**src/rtl/serial_add_seq_pkg.sv**
```systemverilog
// Shared types and constants for the 2-bit-per-cycle serial adder.
package serial_add_seq_pkg;

  typedef enum logic [1:0] {
    IDLE = 2'b00,
    RUN  = 2'b01,
    DONE = 2'b10
  } state_t;

  localparam int DEF_WIDTH = 8;

  function automatic int idx_bits(input int half);
    return (half > 1) ? $clog2(half) : 1;
  endfunction

endpackage

```
**src/rtl/serial_add_seq_two_bit_adder.sv**
```systemverilog
// 2-bit ripple slice shared by every step of the serial addition.
module twoBitAdder (
  input  logic [1:0] A,
  input  logic [1:0] B,
  input  logic       Cin,
  output logic [1:0] S,
  output logic       Cout
);

  assign {Cout, S} = {1'b0, A} + {1'b0, B} + {2'b00, Cin};

endmodule

```
**src/rtl/serial_add_seq.sv**
```systemverilog
// Serial adder: WIDTH/2 cycles through one 2-bit slice, IDLE/RUN/DONE FSM.
module serial_add_seq
  import serial_add_seq_pkg::*;
#(
  parameter int WIDTH = DEF_WIDTH
) (
  input  logic             clk,
  input  logic             rst_n,
  input  logic             start,
  input  logic [WIDTH-1:0] a,
  input  logic [WIDTH-1:0] b,
  input  logic             cin,
  output logic             busy,
  output logic             done,
  output logic [WIDTH-1:0] sum,
  output logic             cout
);

  localparam int HALF = WIDTH / 2;
  localparam int IW   = idx_bits(HALF);

  state_t           state, state_n;
  logic [IW-1:0]    idx;
  logic             carry;
  logic [WIDTH-1:0] a_q, b_q, sum_q, sum_n;
  logic             cout_q, busy_q;
  logic [1:0]       rst_sync;
  logic             rst_ok;
  logic [1:0]       a_sl, b_sl, s_sl;
  logic             c_sl, last;

  // assert asynchronously, release two edges after rst_n rises
  always_ff @(posedge clk or negedge rst_n) begin
    if (!rst_n) rst_sync <= 2'b00;
    else        rst_sync <= {rst_sync[0], 1'b1};
  end

  assign rst_ok = rst_sync[1];

  always_comb begin
    a_sl = 2'b00;
    b_sl = 2'b00;
    for (int i = 0; i < HALF; i++) begin
      if (idx == IW'(i)) begin
        a_sl = a_q[2*i +: 2];
        b_sl = b_q[2*i +: 2];
      end
    end
  end

  twoBitAdder u_slice (
    .A    (a_sl),
    .B    (b_sl),
    .Cin  (carry),
    .S    (s_sl),
    .Cout (c_sl)
  );

  always_comb begin
    sum_n = sum_q;
    for (int i = 0; i < HALF; i++) begin
      if (idx == IW'(i)) sum_n[2*i +: 2] = s_sl;
    end
  end

  assign last = (idx == IW'(HALF - 1));

  always_comb begin
    state_n = state;
    unique case (state)
      IDLE:    if (start) state_n = RUN;
      RUN:     if (last)  state_n = DONE;
      DONE:    state_n = IDLE;
      default: state_n = IDLE;
    endcase
  end

  always_ff @(posedge clk or negedge rst_n) begin
    if (!rst_n) begin
      state  <= IDLE;
      idx    <= '0;
      carry  <= 1'b0;
      a_q    <= '0;
      b_q    <= '0;
      sum_q  <= '0;
      cout_q <= 1'b0;
      busy_q <= 1'b0;
    end else if (!rst_ok) begin
      state  <= IDLE;
      idx    <= '0;
      carry  <= 1'b0;
      a_q    <= '0;
      b_q    <= '0;
      sum_q  <= '0;
      cout_q <= 1'b0;
      busy_q <= 1'b0;
    end else begin
      state  <= state_n;
      busy_q <= (state_n != IDLE);
      if (state == IDLE && start) begin
        a_q   <= a;
        b_q   <= b;
        carry <= cin;
        idx   <= '0;
        sum_q <= '0;
      end else if (state == RUN) begin
        sum_q <= sum_n;
        carry <= c_sl;
        idx   <= last ? '0 : idx + IW'(1);
        if (last) cout_q <= c_sl;
      end
    end
  end

  assign busy = busy_q;
  assign done = (state == DONE);
  assign sum  = sum_q;
  assign cout = cout_q;

endmodule

```
**config.mk**
```make
export PLATFORM = asap7
export DESIGN_NAME = serial_add_seq
export DESIGN_NICKNAME = d
export VERILOG_FILES = /design/src/rtl/serial_add_seq_pkg.sv /design/src/rtl/serial_add_seq_two_bit_adder.sv /design/src/rtl/serial_add_seq.sv
export SDC_FILE = /design/constraint.sdc
export NUM_CORES = 1
export LEC_CHECK = 0
export BUFFER_PORTS_ARGS = -buffer_cell BUFx4_ASAP7_75t_R
export CAP_MARGIN = 40
export CORE_ASPECT_RATIO = 0.75
export CORE_MARGIN = 0.75
export CORE_UTILIZATION = 60
export CORNER = BC
export DETAILED_ROUTE_END_ITERATION = 8
export GPL_TIMING_DRIVEN = 0
export PLACE_DENSITY = 0.91
export SETUP_SLACK_MARGIN = 50.0
export SYNTH_ARGS = -nofsm -noshare
export SYNTH_HDL_FRONTEND = slang
export SYNTH_HIERARCHICAL = 1
export SYNTH_MINIMUM_KEEP_SIZE = 0
export SYNTH_SLANG_ARGS = --single-unit
export TNS_END_PERCENT = 5
```
**constraint.sdc**
```tcl
# times in ps, capacitances in fF
create_clock -name clk -period 695 [get_ports clk]
set_input_delay 104.25 -clock clk [delete_from_list [all_inputs] [get_ports clk]]
set_output_delay 104.25 -clock clk [all_outputs]
set_load 1 [all_outputs]
```
**asap7_excerpts/config.mk**
```make
# Some lines of asap7/config.mk
# The design's config.mk overrides what is set with ?=.
export DONT_USE_CELLS          = *x1p*_ASAP7* *xp*_ASAP7*
export DONT_USE_CELLS          += SDF* ICG*
export IO_PLACER_H             ?= M4
export IO_PLACER_V             ?= M5
export PLACE_DENSITY ?= 0.60
export MIN_ROUTING_LAYER       ?= M2
export MIN_CLK_ROUTING_LAYER   ?= M4
export MAX_ROUTING_LAYER       ?= M7
```
**asap7_excerpts/tech.lef**
```lef
# Some lines of asap7/lef/asap7_tech_1x_201209.lef
LAYER M1
  TYPE ROUTING ;
  DIRECTION VERTICAL ;
  PITCH 0.036 ;
  WIDTH 0.018 ;
END M1
LAYER M2
  TYPE ROUTING ;
  DIRECTION HORIZONTAL ;
  WIDTH 0.018 ;
  PITCH 0.045 0.036 ;
END M2
LAYER M3
  TYPE ROUTING ;
  DIRECTION VERTICAL ;
  PITCH 0.036 ;
  WIDTH 0.018 ;
END M3
LAYER M4
  TYPE ROUTING ;
  DIRECTION HORIZONTAL ;
  PITCH 0.048 ;
  WIDTH 0.024 ;
END M4
LAYER M5
  TYPE ROUTING ;
  DIRECTION VERTICAL ;
  PITCH 0.048 ;
  WIDTH 0.024 ;
END M5
LAYER M6
  TYPE ROUTING ;
  DIRECTION HORIZONTAL ;
  PITCH 0.064 ;
  WIDTH 0.032 ;
END M6
LAYER M7
  TYPE ROUTING ;
  DIRECTION VERTICAL ;
  PITCH 0.064 ;
  WIDTH 0.032 ;
  TYPE ROUTING ;
  DIRECTION VERTICAL ;
END M7
# Some lines of asap7/lef/asap7sc7p5t_28_R_1x_220121a.lef
SITE asap7sc7p5t
  CLASS CORE ;
  SIZE 0.054 BY 0.270 ;
END asap7sc7p5t
```
**asap7_excerpts/setRC.tcl**
```tcl
# Some lines of asap7/setRC.tcl
# kohm/um and fF/um, for estimates until the routed wires are extracted.
set_layer_rc -layer M2 -resistance 4.62311E-02 -capacitance 1.84542E-01
set_layer_rc -layer M3 -resistance 3.63251E-02 -capacitance 1.53955E-01
set_layer_rc -layer M4 -resistance 2.03083E-02 -capacitance 1.89434E-01
set_layer_rc -layer M5 -resistance 1.93005E-02 -capacitance 1.71593E-01
set_layer_rc -layer M6 -resistance 1.18619E-02 -capacitance 1.76146E-01
set_layer_rc -layer M7 -resistance 1.25311E-02 -capacitance 1.47030E-01
set_wire_rc -signal -resistance 3.23151E-02 -capacitance 1.73323E-01
set_wire_rc -clock -resistance 5.13971E-02 -capacitance 1.44549E-01
```
**asap7_excerpts/cells.lib**
```liberty
/* Parts of the Liberty data used for synthesis and timing (excerpt, values as in the source). It
   holds, for a selection of cell families, the type with the most instances after synthesis (run
   1). Some cells of the worst setup path after synthesis (run 1) are included. Delay tables are
   given for some arcs of that path, cut to the rows and columns near its slews and loads. Of an
   arc's conditions, only those that set its delay on the path are kept. All files have the units
   and conditions of the first. Other cells, attributes and tables are omitted. */
/* asap7/lib/NLDM/asap7sc7p5t_AO_RVT_FF_nldm_211120.lib.gz */
library (asap7sc7p5t_AO_RVT_FF_nldm_211120) {
  delay_model : table_lookup;
  capacitive_load_unit (1,ff);
  leakage_power_unit : "1pW";
  time_unit : "1ps";
  voltage_unit : "1V";
  nom_temperature : 0;
  nom_voltage : 0.77;
  operating_conditions (PVT_0P77V_0C) {
    process : 1;
    temperature : 0;
    voltage : 0.77;
  }
  lu_table_template (delay_template_7x7_x1) {
    variable_1 : input_net_transition;
    variable_2 : total_output_net_capacitance;
  }
  cell (AO21x1_ASAP7_75t_R) {
    area : 0.08748;
    pin (Y) {
      direction : output;
      function : "(A1 * A2) + (B)";
      timing () {
        related_pin : "B";
        timing_sense : positive_unate;
        timing_type : combinational;
        when : "(!A1 * A2)";
        cell_fall (delay_template_7x7_x1) {
          index_1 ("5, 10");
          index_2 ("1.44, 2.88");
          values ( \
            "17.1689, 20.9613", \
            "18.2854, 22.0666" \
          );
        }
      }
    }
    pin (A1) {
      direction : input;
      capacitance : 0.620008;
      rise_capacitance : 0.620008;
      fall_capacitance : 0.611597;
    }
    pin (A2) {
      direction : input;
      capacitance : 0.634173;
      rise_capacitance : 0.634173;
      fall_capacitance : 0.634001;
    }
    pin (B) {
      direction : input;
      capacitance : 0.634463;
      rise_capacitance : 0.626818;
      fall_capacitance : 0.634463;
    }
  }
  cell (AO22x1_ASAP7_75t_R) {
    area : 0.13122;
    leakage_power () {
      value : 71.8776;
    }
    pin (Y) {
      direction : output;
      function : "(A1 * A2) + (B1 * B2)";
    }
    pin (A1) {
      direction : input;
      capacitance : 0.415121;
      rise_capacitance : 0.415121;
      fall_capacitance : 0.414887;
    }
    pin (A2) {
      direction : input;
      capacitance : 0.451093;
      rise_capacitance : 0.445555;
      fall_capacitance : 0.451093;
    }
    pin (B1) {
      direction : input;
      capacitance : 0.439486;
      rise_capacitance : 0.439486;
      fall_capacitance : 0.434294;
    }
    pin (B2) {
      direction : input;
      capacitance : 0.466129;
      rise_capacitance : 0.466129;
      fall_capacitance : 0.465552;
    }
  }
}
/* asap7/lib/NLDM/asap7sc7p5t_INVBUF_RVT_FF_nldm_220122.lib.gz */
library (asap7sc7p5t_INVBUF_RVT_FF_nldm_211120) {
  lu_table_template (delay_template_7x7_x1) {
    variable_1 : input_net_transition;
    variable_2 : total_output_net_capacitance;
  }
  cell (BUFx3_ASAP7_75t_R) {
    area : 0.08748;
    pin (Y) {
      direction : output;
      function : "A";
      timing () {
        related_pin : "A";
        timing_sense : positive_unate;
        timing_type : combinational;
        cell_rise (delay_template_7x7_x1) {
          index_1 ("20, 40, 80");
          index_2 ("2.88, 5.76, 11.52");
          values ( \
            "17.495, 20.3944, 25.6585", \
            "21.1285, 24.0605, 29.4169", \
            "25.8579, 28.8689, 34.2457" \
          );
        }
      }
    }
    pin (A) {
      direction : input;
      capacitance : 0.693513;
      rise_capacitance : 0.693366;
      fall_capacitance : 0.693513;
    }
  }
  cell (INVx1_ASAP7_75t_R) {
    area : 0.04374;
    leakage_power () {
      value : 32.6162;
    }
    pin (Y) {
      direction : output;
      function : "!A";
    }
    pin (A) {
      direction : input;
      capacitance : 0.683716;
      rise_capacitance : 0.683678;
      fall_capacitance : 0.683716;
    }
  }
  cell (INVx3_ASAP7_75t_R) {
    area : 0.0729;
    pin (Y) {
      direction : output;
      function : "!A";
      timing () {
        related_pin : "A";
        timing_sense : negative_unate;
        timing_type : combinational;
        cell_fall (delay_template_7x7_x1) {
          index_1 ("10, 20, 40");
          index_2 ("1.44, 2.88");
          values ( \
            "4.88319, 6.47355", \
            "6.05869, 8.23703", \
            "7.5174, 10.3766" \
          );
        }
      }
    }
    pin (A) {
      direction : input;
      capacitance : 1.95945;
      rise_capacitance : 1.95867;
      fall_capacitance : 1.95945;
    }
  }
}
/* asap7/lib/NLDM/asap7sc7p5t_OA_RVT_FF_nldm_211120.lib.gz */
library (asap7sc7p5t_OA_RVT_FF_nldm_211120) {
  lu_table_template (delay_template_7x7_x1) {
    variable_1 : input_net_transition;
    variable_2 : total_output_net_capacitance;
  }
  cell (OA211x2_ASAP7_75t_R) {
    area : 0.11664;
    leakage_power () {
      value : 109.87;
    }
    pin (Y) {
      direction : output;
      function : "(A1 * B * C) + (A2 * B * C)";
      timing () {
        related_pin : "B";
        timing_sense : positive_unate;
        timing_type : combinational;
        when : "(A1 * A2 * C)";
        cell_fall (delay_template_7x7_x1) {
          index_1 ("5, 10");
          index_2 ("1.44, 2.88");
          values ( \
            "25.5709, 28.4498", \
            "27.1545, 30.0301" \
          );
        }
      }
    }
    pin (A1) {
      direction : input;
      capacitance : 0.541166;
      rise_capacitance : 0.536639;
      fall_capacitance : 0.541166;
    }
    pin (A2) {
      direction : input;
      capacitance : 0.570419;
      rise_capacitance : 0.570067;
      fall_capacitance : 0.570419;
    }
    pin (B) {
      direction : input;
      capacitance : 0.437017;
      rise_capacitance : 0.437017;
      fall_capacitance : 0.430291;
    }
    pin (C) {
      direction : input;
      capacitance : 0.447261;
      rise_capacitance : 0.447261;
      fall_capacitance : 0.439142;
    }
  }
}
/* asap7/lib/NLDM/asap7sc7p5t_SIMPLE_RVT_FF_nldm_211120.lib.gz */
library (asap7sc7p5t_SIMPLE_RVT_FF_nldm_250407) {
  lu_table_template (delay_template_7x7) {
    variable_1 : input_net_transition;
    variable_2 : total_output_net_capacitance;
  }
  cell (FAx1_ASAP7_75t_R) {
    area : 0.20412;
    pin (CON) {
      direction : output;
      function : "(!A * !B) + (!A * !CI) + (!B * !CI)";
      timing () {
        related_pin : "B";
        timing_sense : negative_unate;
        timing_type : combinational;
        when : "(!A * CI)";
        cell_rise (delay_template_7x7) {
          index_1 ("5, 10, 20, 40");
          index_2 ("1.44, 2.88");
          values ( \
            "18.8182, 26.2972", \
            "20.2073, 27.7432", \
            "23.1567, 30.7468", \
            "29.095, 36.9912" \
          );
        }
      }
    }
    pin (SN) {
      direction : output;
      function : "(A * B * !CI) + (A * !B * CI) + (!A * B * CI) + (!A * !B * !CI)";
    }
    pin (A) {
      direction : input;
      capacitance : 2.04328;
      rise_capacitance : 2.04328;
      fall_capacitance : 2.0414;
    }
    pin (B) {
      direction : input;
      capacitance : 2.24198;
      rise_capacitance : 2.23871;
      fall_capacitance : 2.24198;
    }
    pin (CI) {
      direction : input;
      capacitance : 1.65129;
      rise_capacitance : 1.64904;
      fall_capacitance : 1.65129;
    }
  }
  cell (NAND2x1_ASAP7_75t_R) {
    area : 0.08748;
    cell_leakage_power : 73.0228;
    leakage_power () {
      value : 73.0228;
    }
    pin (Y) {
      direction : output;
      function : "(!A) + (!B)";
      timing () {
        related_pin : "B";
        timing_sense : negative_unate;
        timing_type : combinational;
        cell_fall (delay_template_7x7) {
          index_1 ("20, 40");
          index_2 ("0.72, 1.44");
          values ( \
            "7.52647, 9.95867", \
            "9.01385, 12.2779" \
          );
        }
      }
    }
    pin (A) {
      direction : input;
      capacitance : 1.07898;
      rise_capacitance : 1.07898;
      fall_capacitance : 1.04531;
    }
    pin (B) {
      direction : input;
      capacitance : 1.08055;
      rise_capacitance : 1.07894;
      fall_capacitance : 1.08055;
    }
  }
}
/* asap7/lib/NLDM/asap7sc7p5t_SEQ_RVT_FF_nldm_220123.lib */
library (asap7sc7p5t_SEQ_RVT_FF_nldm_220123) {
  lu_table_template (delay_template_7x7) {
    variable_1 : input_net_transition;
    variable_2 : total_output_net_capacitance;
  }
  cell (DFFASRHQNx1_ASAP7_75t_R) {
    area : 0.37908;
    leakage_power () {
      value : 190.671;
    }
    pin (QN) {
      direction : output;
      function : "IQN";
      timing () {
        related_pin : "CLK";
        timing_sense : non_unate;
        timing_type : rising_edge;
        cell_rise (delay_template_7x7) {
          index_1 ("5, 10");
          index_2 ("1.44, 2.88");
          values ( \
            "40.4758, 46.3054", \
            "42.001, 47.8334" \
          );
        }
      }
    }
    pin (CLK) {
      direction : input;
      capacitance : 0.503152;
      rise_capacitance : 0.503152;
      fall_capacitance : 0.502958;
    }
    pin (D) {
      direction : input;
      capacitance : 0.623429;
      rise_capacitance : 0.623429;
      fall_capacitance : 0.620511;
    }
    pin (RESETN) {
      direction : input;
      capacitance : 0.802909;
      rise_capacitance : 0.802909;
      fall_capacitance : 0.800303;
    }
    pin (SETN) {
      direction : input;
      capacitance : 1.16446;
      rise_capacitance : 1.16211;
      fall_capacitance : 1.16446;
    }
    ff (IQN,IQNN) {
      clear : "!SETN";
      clocked_on : "CLK";
      next_state : "!D";
      preset : "!RESETN";
    }
  }
}
```
# ---- The excerpt's cells in the synthesized netlist (run 1)
# cell_type n total_area_um2
set synth_cells_by_type {}
lappend synth_cells_by_type {DFFASRHQNx1 33 12.510}
lappend synth_cells_by_type {INVx1 31 1.356}
lappend synth_cells_by_type {AO22x1 18 2.362}
lappend synth_cells_by_type {NAND2x1 14 1.225}
lappend synth_cells_by_type {OA211x2 12 1.400}
lappend synth_cells_by_type {AO21x1 9 0.787}
lappend synth_cells_by_type {BUFx3 5 0.437}
lappend synth_cells_by_type {INVx3 5 0.364}
lappend synth_cells_by_type {FAx1 2 0.408}
lappend synth_cells_by_type {{other types (15)} 31 3.106}
lappend synth_cells_by_type {{all cells} 160 23.955}

# ---- Cell delays on the worst setup path before layout (run 1)
# Ideal clock, no wire load.
dict set report synth_path_start {
  path_type {register to register}
  launch_clock_arrival_ps 0.0
}
# cell_type arc edge_in_out input_slew_ps output_load_fF arc_delay_ps out_arrival_ps
set synth_path_arcs {}
lappend synth_path_arcs {DFFASRHQNx1 {CLK -> QN} {rise -> rise} 0.0 2.57 43.5 43.5}
lappend synth_path_arcs {BUFx3 {A -> Y} {rise -> rise} 25.5 9.77 25.1 68.6}
lappend synth_path_arcs {NAND2x1 {B -> Y} {rise -> fall} 22.8 0.43 6.7 75.3}
lappend synth_path_arcs {OA211x2 {B -> Y} {fall -> fall} 8.5 0.63 25.1 100.4}
lappend synth_path_arcs {AO21x1 {B -> Y} {fall -> fall} 9.2 2.24 20.2 120.6}
lappend synth_path_arcs {FAx1 {B -> CON} {fall -> rise} 14.3 1.96 24.2 144.8}
lappend synth_path_arcs {INVx3 {A -> Y} {rise -> fall} 38.1 1.65 7.8 152.6}
lappend synth_path_arcs {FAx1 {CI -> SN} {fall -> fall} 10.1 1.96 43.4 196.0}
lappend synth_path_arcs {INVx3 {A -> Y} {fall -> rise} 35.5 2.69 11.6 207.5}
lappend synth_path_arcs {OA211x2 {A1 -> Y} {rise -> rise} 13.8 0.62 20.2 227.8}
dict set report synth_capture {
  arrival_time_ps 227.8
  required_ps 680.2
  setup_slack_ps 452.5
}

==> out/results.ini, run 1 <==
[status]
status=complete, no violations

[setup_path]
worstPathMaxFanout=7
critical-path-max-stage-delay_ps=61
critPathKind=reg -> out
path_cells=INVx1 > AND2x2 > BUFx4
required_ps=591
crit_path_start_kind=flip-flop
end_kind=output pin
arrival_ps=161
slowest_stage=DFFASRHQNx1

[pwr]
switching_share=0.336
powerDensity_nw_per_um2=4100
p_clk_frac=0.367
p_switching_uw=41.9
p_seq_frac=0.411
ir_drop_mv=1.31
p_int_uw=82.6
leakagePower_uw=0.0141
combPwrFrac=0.222

[cells_and_area]
drive_gt1_frac=0.316
synthToLayoutAreaGrowth_pct=26.8
final_cell_area_sq_um=30.4
nFillCells=204
final_core_util=0.771
n_antenna_cell=0
nets=252

[timing]
max_freq_mhz=3770
finalCritPeriodShare=0.381
hold-worst-slack_ps=32.1
worst_clock_skew_ps=3.74
finalWorstSetupSlack_ps=430
slew_headroom=0.813
finalSetupViolCount=0
min_period_ps=265
hold_viol=0
tightest_slew_ps=59.7
rsz0062_at_grt=false
slew_violations=0
setup_tns_ps=0

[detailed_routing]
drt_iter0_drc=30
drcViolationCount=0
via_per_inst=5.97
antenna_left=0
drt_pre_antenna_iters=4
wl_per_cell_um=1.47
drt-total-wl_um=399
vias=1619

[clock_network]
tritoncts=done
insertion_delay_ps=38
cts_hold_buf=0
cts_resized=0
cts_buffers=5
clkTransAtPathRegs_ps=23
cts_max_path_buffers=2
cts_sinks=33
cts_root_buffer=BUFx2
cts_setup_buffers=0
htreeDepth=2

[die]
die_x_um=8.80
core_area_sq_um=39.4
start_util=0.609
dieArea_sq_um=61.3
rows=20
ioPinCount=31
dieHeight_um=6.97

[synthesis]
postSynthAreaPerCell_sq_um=0.150
synth_top_area_frac=0.522
yosys.area.top_type=DFFASRHQNx1
synthDistinctLibCells=24
ys_warn_count=33
syn_inst=160
ys_seq_elements=33
synth_seq_area_share=0.522
yosys-top-cells-area=DFFASRHQNx1, AO22x1, OA211x2
synthesis.area_sq_um=24.0

[placed_design]
post-place-ws_ps=435
port-buffer-count=30
gp_congestion=0.553
postPlaceCellArea_sq_um=29.6
dp_hpwl_um=312

[global_route]
grt_max_degree=34
grt.overflow.total=0
grt_util_all_layers=0.0902
grt_pass1_vias=1612
grt_pass1_wl_um=689

[flow_run]
cap_violations=0

[hold_path]
min_path_type=reg -> reg

-- stage by stage --
stage | power, uW | cells
after floorplan | 71.7 | 193
after global placement | 79.7 | 263
after detailed placement | 80.2 | 263
after CTS | 125 | 271
after global routing | 129 | 271
final | 124 | 271
-- layout by cell type (no fill, tap or decap), types with 2 or more instances in the layout --
master	n
OR3x1	3
BUFx4	30
INVx1	31
NAND2x1	14
OR4x1	3
OA211x2	12
OAI21x1	3
AO21x1	9
OA21x2	3
INVx3	7
NOR2x1	6
DFFASRHQNx1	33
FAx1	2
TIEHIx1	34
AO22x1	18
AND2x2	3
BUFx2	6
BUFx3	5
BUFx6f	2
-- power by group through the flow --
stage          logic, uW  clock network (uW)  registers (uW)
2_1_floorplan       19.4                   0            52.4
3_3_place_gp        27.2                   0            52.5
3_5_place_dp        27.6                   0            52.6
4_1_cts             27.6                46.2            51.1
5_1_grt             29.2                48.3            51.3
6_report            27.7                45.7            51.1
-- worst max-delay path, delay by kind of cell, from the launching register on --
family,cells,cell delay (ps)
DFF,1,61
and+or+nand+nor,1,21
buffers and inverters,2,39
-- registers in the layout, indices dropped and copies added (netlist names) --
signal,flops
a_q,8
b_q,8
busy,1
carry,1
cout,1
idx,2
rst_sync,2
state,2
sum,8
-- routing by layer --
| metal | vias up | GRT usage | wire length (um) |
|---|---|---|---|
| M4 | 27 | 0.0318 | 43 |
| M3 | 116 | 0.172 | 195 |
| M5 | 0 | 0.0387 | 16 |
| M6 | 0 | 0 | 0 |
| M1 | 627 | - | - |
| M7 | - | 0 | 0 |
| M2 | 849 | 0.204 | 144 |
-- layout make-up --
cell class | count | area (sq um) | area share
Sequential cell | 33 | 12.5 | 0.412
Tap cell | 40 | 1.17 | 0.0384
Clock inverter | 2 | 0.146 | 0.00480
Clock buffer | 6 | 0.598 | 0.0197
Inverter | 37 | 1.78 | 0.0586
Timing Repair Buffer | 30 | 3.06 | 0.101
Buffer | 8 | 0.802 | 0.0264
Multi-Input combinational cell | 81 | 8.82 | 0.290
Tie cell | 34 | 1.49 | 0.0490
-- Yosys cell counts (all sizes together) --
cell type	instances
BUF	8
OA21	3
DFFASRHQN	33
AO21	9
AO22	18
INV	37
OA211	12
OAI21	3
AND4	1
AND3	1
AND2	3
AND5	1
FA	2
OR3	3
NOR2	7
NAND2	14
TIEHI	1
OR4	3
AOI22	1
-- worst paths after layout --
check,from,end,slack (ps),depth (start not counted)
worst max register to register,idx[1]$_DFFE_PN0P_,sum[7]$_DFFE_PN0P_,433,9
worst max-delay path,state[1]$_DFF_PN0_,done,430,3
worst min register to register,rst_sync[0]$_DFF_PN0_,rst_sync[1]$_DFF_PN0_,32,1
max in group asynchronous,rst_n,b_q[7]$_DFFE_PN0P_,603,1
worst min-delay path,rst_sync[0]$_DFF_PN0_,rst_sync[1]$_DFF_PN0_,32,1
min in group asynchronous,rst_n,a_q[2]$_DFFE_PN0P_,73,1
-- cells by family after synthesis --
kind of cell / Yosys count / synth area share
simple gates: 33 / 0.128
compound gates: 46 / 0.223
flops: 33 / 0.522
fa+ha+maj: 2 / 0.0170
buf+inv: 45 / 0.108
other cells: 1 / 0.00183
No activity file was read; power rests on OpenSTA's default activity.
==> inputs of run 2 (changes only) <==
--- a/config.mk
+++ b/config.mk
@@ -9,11 +9,11 @@
 export CAP_MARGIN = 40
 export CORE_ASPECT_RATIO = 0.75
 export CORE_MARGIN = 0.75
-export CORE_UTILIZATION = 60
+export CORE_UTILIZATION = 51
 export CORNER = BC
 export DETAILED_ROUTE_END_ITERATION = 8
 export GPL_TIMING_DRIVEN = 0
-export PLACE_DENSITY = 0.91
+export PLACE_DENSITY = 0.83
 export SETUP_SLACK_MARGIN = 50.0
 export SYNTH_ARGS = -nofsm -noshare
 export SYNTH_HDL_FRONTEND = slang
==> constraint.sdc (replaced) <==
# times in ps, capacitances in fF
create_clock -name clk -period 240 [get_ports clk]
set_input_delay 36 -clock clk [delete_from_list [all_inputs] [get_ports clk]]
set_output_delay 36 -clock clk [all_outputs]
set_load 1 [all_outputs]
==> out/results.ini, run 2 (synthesis gave the netlist of run 1 again) <==
[timing]
slew_headroom=0.807  ; -0.00631
min_period_ps=249
hold_viol=0  ; unchanged
finalSetupViolCount=4  ; +4
finalCritPeriodShare=1.04
finalWorstSetupSlack_ps=-9.21  ; -439 ps
slew_violations=0  ; unchanged
setup_tns_ps=-33.0  ; -33.0 ps
worst_clock_skew_ps=2.54  ; -1.20 ps
rsz0062_at_grt=true
max_freq_mhz=4010
tightest_slew_ps=61.8  ; +2.02 ps

[die]
ioPinCount=31  ; unchanged
rows=21  ; +5.0%
die_x_um=9.41  ; +7.0%
core_area_sq_um=44.7  ; +14%
dieHeight_um=7.44  ; +6.6%
dieArea_sq_um=70.0  ; +14%
start_util=0.536  ; -0.0726

[clock_network]
cts_root_buffer=BUFx2
clkTransAtPathRegs_ps=22  ; about the same
cts_buffers=5  ; unchanged
cts_max_path_buffers=2  ; unchanged
insertion_delay_ps=37  ; about the same
tritoncts=done
cts_hold_buf=0  ; unchanged
cts_sinks=33  ; unchanged
htreeDepth=2  ; unchanged

[placed_design]
gp_congestion=0.555  ; +0.40%
dp_hpwl_um=306  ; -2.1%
post-place-ws_ps=-14.3  ; -449 ps
port-buffer-count=30  ; unchanged

[cells_and_area]
layout_commonest_cell=TIEHIx1
n_antenna_cell=0  ; unchanged
synthToLayoutAreaGrowth_pct=29.8
final_core_util=0.695  ; -0.0761
nFillCells=241  ; +18%
final_cell_mix=TIEHIx1, DFFASRHQNx1, INVx1
multi_input_area_sq_um=8.82  ; unchanged
drive_gt1_frac=0.328  ; +0.0116
nets=256  ; +1.6%
seqCellArea_sq_um=12.5  ; unchanged

[hold_path]
min_path_type=in -> async

[global_route]
grt_util_all_layers=0.0776  ; -0.0126
grt_pass1_wl_um=685  ; -0.58%
grt.overflow.total=0  ; unchanged
grt_max_degree=34  ; unchanged
grt_pass1_vias=1596  ; -0.99%

[detailed_routing]
antenna_left=0  ; unchanged
vias=1651  ; +2.0%
wl_per_cell_um=1.48  ; +0.29%
drt_pre_antenna_iters=3  ; -1
drt-total-wl_um=409  ; +2.5%
drcViolationCount=0  ; unchanged
drt_iter0_drc=27  ; -10%
via_per_inst=5.96  ; -0.23%

[setup_path]
critical-path-max-stage-delay_ps=52  ; -9 ps
worstPathMaxFanout=10  ; +3
path_cells=BUFx3 > OA211x2 > AO21x1 > FAx1 > INVx3 > FAx1 > INVx3 > OA211x2
critPathKind=reg -> reg
crit_path_start_kind=flip-flop
critPathBufInv=3  ; +1
end_kind=flip-flop
critPathTopFamily=adder cells
slowest_stage=DFFASRHQNx1
required_ps=267  ; -323 ps
arrival_ps=277  ; +116 ps

[pwr]
p_int_uw=270  ; +230%
switching_share=0.307  ; -0.0294
leakagePower_uw=0.0152  ; +7.4%
ir_drop_mv=4.39  ; +240%
p_switching_uw=120  ; +190%
combPwrFrac=0.212  ; -0.010
powerDensity_nw_per_um2=12500  ; +210%
p_clk_frac=0.408  ; +0.041
p_seq_frac=0.380  ; -0.031

[flow_run]
cap_violations=0  ; unchanged

[status]
violations=negative setup slack
status=finished with violations

-- run 2: cell types whose count changed in the layout (fill, tap and decap cells not counted) --
| cell | delta |
|---|---|
| INVx2 | -1 |
| BUFx12 | +1 |
| INVx3 | -1 |
| BUFx3 | +3 |
| BUFx6f | +2 |
-- run 2: path summary, 6_finish.rpt --
| path | startpoint | endpoint | slack, ps | cells after the start |
|---|---|---|---|---|
| worst max register to register | idx[1]$_DFFE_PN0P_ | sum[5]$_DFFE_PN0P_ | -9 | 8 |
| min in group clk | a[2] | a_q[2]$_DFFE_PN0P_ | 14 | 2 |
| max in group asynchronous | rst_n | a_q[5]$_DFFE_PN0P_ | 216 | 1 |
| worst min register to register | rst_sync[0]$_DFF_PN0_ | rst_sync[1]$_DFF_PN0_ | 29 | 1 |
| worst min-delay path | rst_n | carry$_DFFE_PN0P_ | 5 | 1 |
| worst max-delay path | idx[1]$_DFFE_PN0P_ | sum[5]$_DFFE_PN0P_ | -9 | 8 |
-- run 2: power by group through the flow --
stage,combinational (uW),clock [uW],sequential (uW)
6_report,82.6,159,148
5_1_grt,87.0,166,149
4_1_cts,82.4,160,148
3_5_place_dp,79.8,0,152
3_3_place_gp,79.4,0,152
2_1_floorplan,56.4,0,152
-- run 2: metal layers --
layer	vias up	routed length, um	part of all wire	global-route usage
M5	0	13	0.032	0.0286
M7	-	0	0	0
M2	876	155	0.38	0.182
M3	118	191	0.47	0.145
M4	22	48	0.12	0.0281
M6	0	0	0	0
M1	635	-	-	-
-- run 2: stage by stage --
stage / cells / cell area [sq um] / total power, uW / hold WS (ps)
4_1_cts: 277 / 31.1 / 390 / 5.65
3_5_place_dp: 265 / 29.8 / 232 / 31.5
2_1_floorplan: 193 / 25.5 / 208 / 19.1
5_1_grt: 277 / 31.1 / 402 / 4.80
3_3_place_gp: 265 / 29.8 / 232 / 31.0
6_report: 277 / 31.1 / 390 / 4.98
-- run 2: repair_timing --
action	CTS	global route
gates cloned	0	0
setup buffers	4	0
resized for setup	2	0
endpoints found under the setup margin	11	11
pin swaps	2	0
-- run 2: cell type report --
| class | count | share of cell area |
|---|---|---|
| Buffer | 8 | 0.0300 |
| Multi-Input combinational cell | 81 | 0.284 |
| Sequential cell | 33 | 0.402 |
| Inverter | 37 | 0.0577 |
| Timing Repair Buffer | 34 | 0.110 |
| Clock buffer | 8 | 0.0291 |
| Tap cell | 42 | 0.0394 |
| Tie cell | 34 | 0.0478 |
==> inputs of run 3 (changes only) <==
--- a/config.mk
+++ b/config.mk
@@ -8,11 +8,9 @@
 export BUFFER_PORTS_ARGS = -buffer_cell BUFx4_ASAP7_75t_R
 export CAP_MARGIN = 40
 export CORE_ASPECT_RATIO = 0.75
-export CORE_MARGIN = 0.75
 export CORE_UTILIZATION = 51
 export CORNER = BC
 export DETAILED_ROUTE_END_ITERATION = 8
-export GPL_TIMING_DRIVEN = 0
 export PLACE_DENSITY = 0.83
 export SETUP_SLACK_MARGIN = 50.0
 export SYNTH_ARGS = -nofsm -noshare
@@ -20,4 +18,4 @@
 export SYNTH_HIERARCHICAL = 1
 export SYNTH_MINIMUM_KEEP_SIZE = 0
 export SYNTH_SLANG_ARGS = --single-unit
-export TNS_END_PERCENT = 5
+export TNS_END_PERCENT = 1
==> out/results.ini, run 3 (synthesis gave the netlist of run 1 again) <==
[die]
rows=21  ; unchanged
dieArea_sq_um=78.7  ; +12%
ioPinCount=31  ; unchanged
core_area_sq_um=44.7  ; unchanged
start_util=0.536  ; unchanged
die_x_um=9.91  ; +5.3%
dieHeight_um=7.94  ; +6.7%

[pwr]
p_clk_frac=0.341  ; -0.067
powerDensity_nw_per_um2=11400  ; -9.1%
p_switching_uw=114  ; -4.9%
switching_share=0.332  ; +0.0247
leakagePower_uw=0.0140  ; -7.9%
p_seq_frac=0.435  ; +0.055
ir_drop_mv=3.52  ; -20%
combPwrFrac=0.224  ; +0.012
p_int_uw=229  ; -15%

[detailed_routing]
drt-total-wl_um=407  ; -0.49%
drcViolationCount=0  ; unchanged
antenna_left=0  ; unchanged
wl_per_cell_um=1.50  ; +1.7%
via_per_inst=6.02  ; +1.0%
drt_iter0_drc=35  ; +30%
vias=1632  ; -1.2%
drt_pre_antenna_iters=4  ; +1

[clock_network]
clkTransAtPathRegs_ps=21  ; about the same
cts_buffers=5  ; unchanged
cts_root_buffer=BUFx2
cts_sinks=33  ; unchanged
tritoncts=done
cts_resized=0  ; -2
cts_max_path_buffers=2  ; unchanged
htreeDepth=2  ; unchanged
insertion_delay_ps=37  ; about the same

[cells_and_area]
drive_gt1_frac=0.310  ; -0.0176
n_antenna_cell=0  ; unchanged
final_core_util=0.674  ; -0.0219
synthToLayoutAreaGrowth_pct=25.7
nets=251  ; -2.0%
layout_commonest_cell=TIEHIx1
final_cell_mix=TIEHIx1, DFFASRHQNx1, INVx1

[setup_path]
arrival_ps=264  ; -13 ps
crit_path_start_kind=flip-flop
r2r_end=sum[1]$_DFFE_PN0P_
end_kind=flip-flop
crit_start=idx[1]$_DFFE_PN0P_
critPathKind=reg -> reg
ff2ff_path_depth=9  ; +1
r2r_setup_slack_ps=1  ; +10 ps
required_ps=265  ; -3 ps
path_cells=BUFx3 > NAND2x1 > OA211x2 > AO21x1 > FAx1 > INVx3 > FAx1 > INVx3 > OA211x2
r2r_start=idx[1]$_DFFE_PN0P_
critical-path-max-stage-delay_ps=45  ; -7 ps
cp-endpoint=sum[1]$_DFFE_PN0P_
worstPathMaxFanout=5  ; -5
slowest_stage=DFFASRHQNx1

[timing]
finalCritPeriodShare=0.996  ; -0.0428
finalSetupViolCount=0  ; -4
min_period_ps=239  ; -10.3 ps
worst_clock_skew_ps=3.19  ; +0.655 ps
tightest_slew_ps=72.5  ; +10.7 ps
hold_viol=0  ; unchanged
rsz0062_at_grt=true
slew_violations=0  ; unchanged
max_freq_mhz=4190  ; +4.3%
slew_headroom=0.773  ; -0.0335
setup_tns_ps=0  ; +33.0 ps

[global_route]
grt_util_all_layers=0.0703  ; -0.00724
grt_max_degree=34  ; unchanged
grt.overflow.total=0  ; unchanged
grt_pass1_wl_um=677  ; -1.2%
grt_pass1_vias=1581  ; -0.94%

[status]
status=complete, no violations

[placed_design]
port-buffer-count=30  ; unchanged
gp_congestion=0.509  ; -8.2%
dp_hpwl_um=305  ; -0.23%

[hold_path]
min_path_type=in -> async

[flow_run]
cap_violations=0  ; unchanged

## run 3: changes by cell type in the layout (fill, tap and decap cells not counted)
cell,previous run,this run
INVx2,0,1
BUFx6f,4,0
BUFx8,0,1
INVx3,6,5
BUFx3,8,7
BUFx12,2,0
## run 3: stage by stage
| step | setup slack, ps | hold slack, ps | area (sq um) | instances | power (uW) |
|---|---|---|---|---|---|
| 6_report | 1.07 | 3.50 | 30.1 | 271 | 343 |
| 5_1_grt | -6.44 | 2.18 | 30.1 | 271 | 354 |
| 4_1_cts | 1.66 | 7.34 | 30.1 | 271 | 344 |
| 3_5_place_dp | -8.62 | 31.3 | 29.3 | 262 | 229 |
| 3_3_place_gp | -5.84 | 31.3 | 29.3 | 262 | 228 |
| 2_1_floorplan | -0.653 | 19.1 | 25.5 | 193 | 208 |
## run 3: worst min path at each step
stage                               start               endpoint  slack [ps]  depth (start not counted)
floorplan                           rst_n     a_q[0]$_DFFE_PN0P_          19                          0
finish                              rst_n       cout$_DFFE_PN0P_           4                          1
CTS                                 rst_n       cout$_DFFE_PN0P_           7                          1
global route                        rst_n       cout$_DFFE_PN0P_           2                          1
global placement    rst_sync[0]$_DFF_PN0_  rst_sync[1]$_DFF_PN0_          31                          1
detailed placement  rst_sync[0]$_DFF_PN0_  rst_sync[1]$_DFF_PN0_          31                          1
## run 3: layout make-up
cell class,instances,area [sq um]
well taps,42,1.22
multi-input cells,81,8.82
fillers,244,14.6
flip-flops and latches,33,12.5
tie cells,34,1.49
inverters,37,1.78
repair buffers,37,3.67
clock buffers,7,0.612
## run 3: critical path: cells and delay by family, from the launching register on
family / cells / cell delay (ps)
adders and majority gates: 2 / 69
AOI/OAI and AO/OA: 3 / 66
DFF: 1 / 45
buffers and inverters: 3 / 40
and+or+nand+nor: 1 / 6
## run 3: power by group through the flow
stage	clock network, uW	logic [uW]	registers (uW)
final	117	76.8	149
after global routing	123	80.6	150
after CTS	118	76.6	149
after detailed placement	0	75.0	154
after global placement	0	74.4	154
after floorplan	0	56.4	152
## run 3: metal layers
layer | part of all wire | up-vias | wire length, um | GRT usage
M6 | 0 | 0 | 0 | 0
M1 | - | 624 | - | -
M3 | 0.47 | 95 | 192 | 0.133
M5 | 0.039 | 0 | 16 | 0.0287
M2 | 0.38 | 892 | 156 | 0.153
M7 | 0 | - | 0 | 0
M4 | 0.10 | 21 | 41 | 0.0331
## run 3: repair_timing
| action | 4_1_cts | 5_1_grt |
|---|---|---|
| cloned | 0 | 0 |
| hold buffers | 0 | 0 |
| hold endpoints to repair | 0 | 0 |
| setup buffers | 2 | 0 |
| pin swaps | 2 | 2 |
| setup endpoints to repair | 11 | 11 |
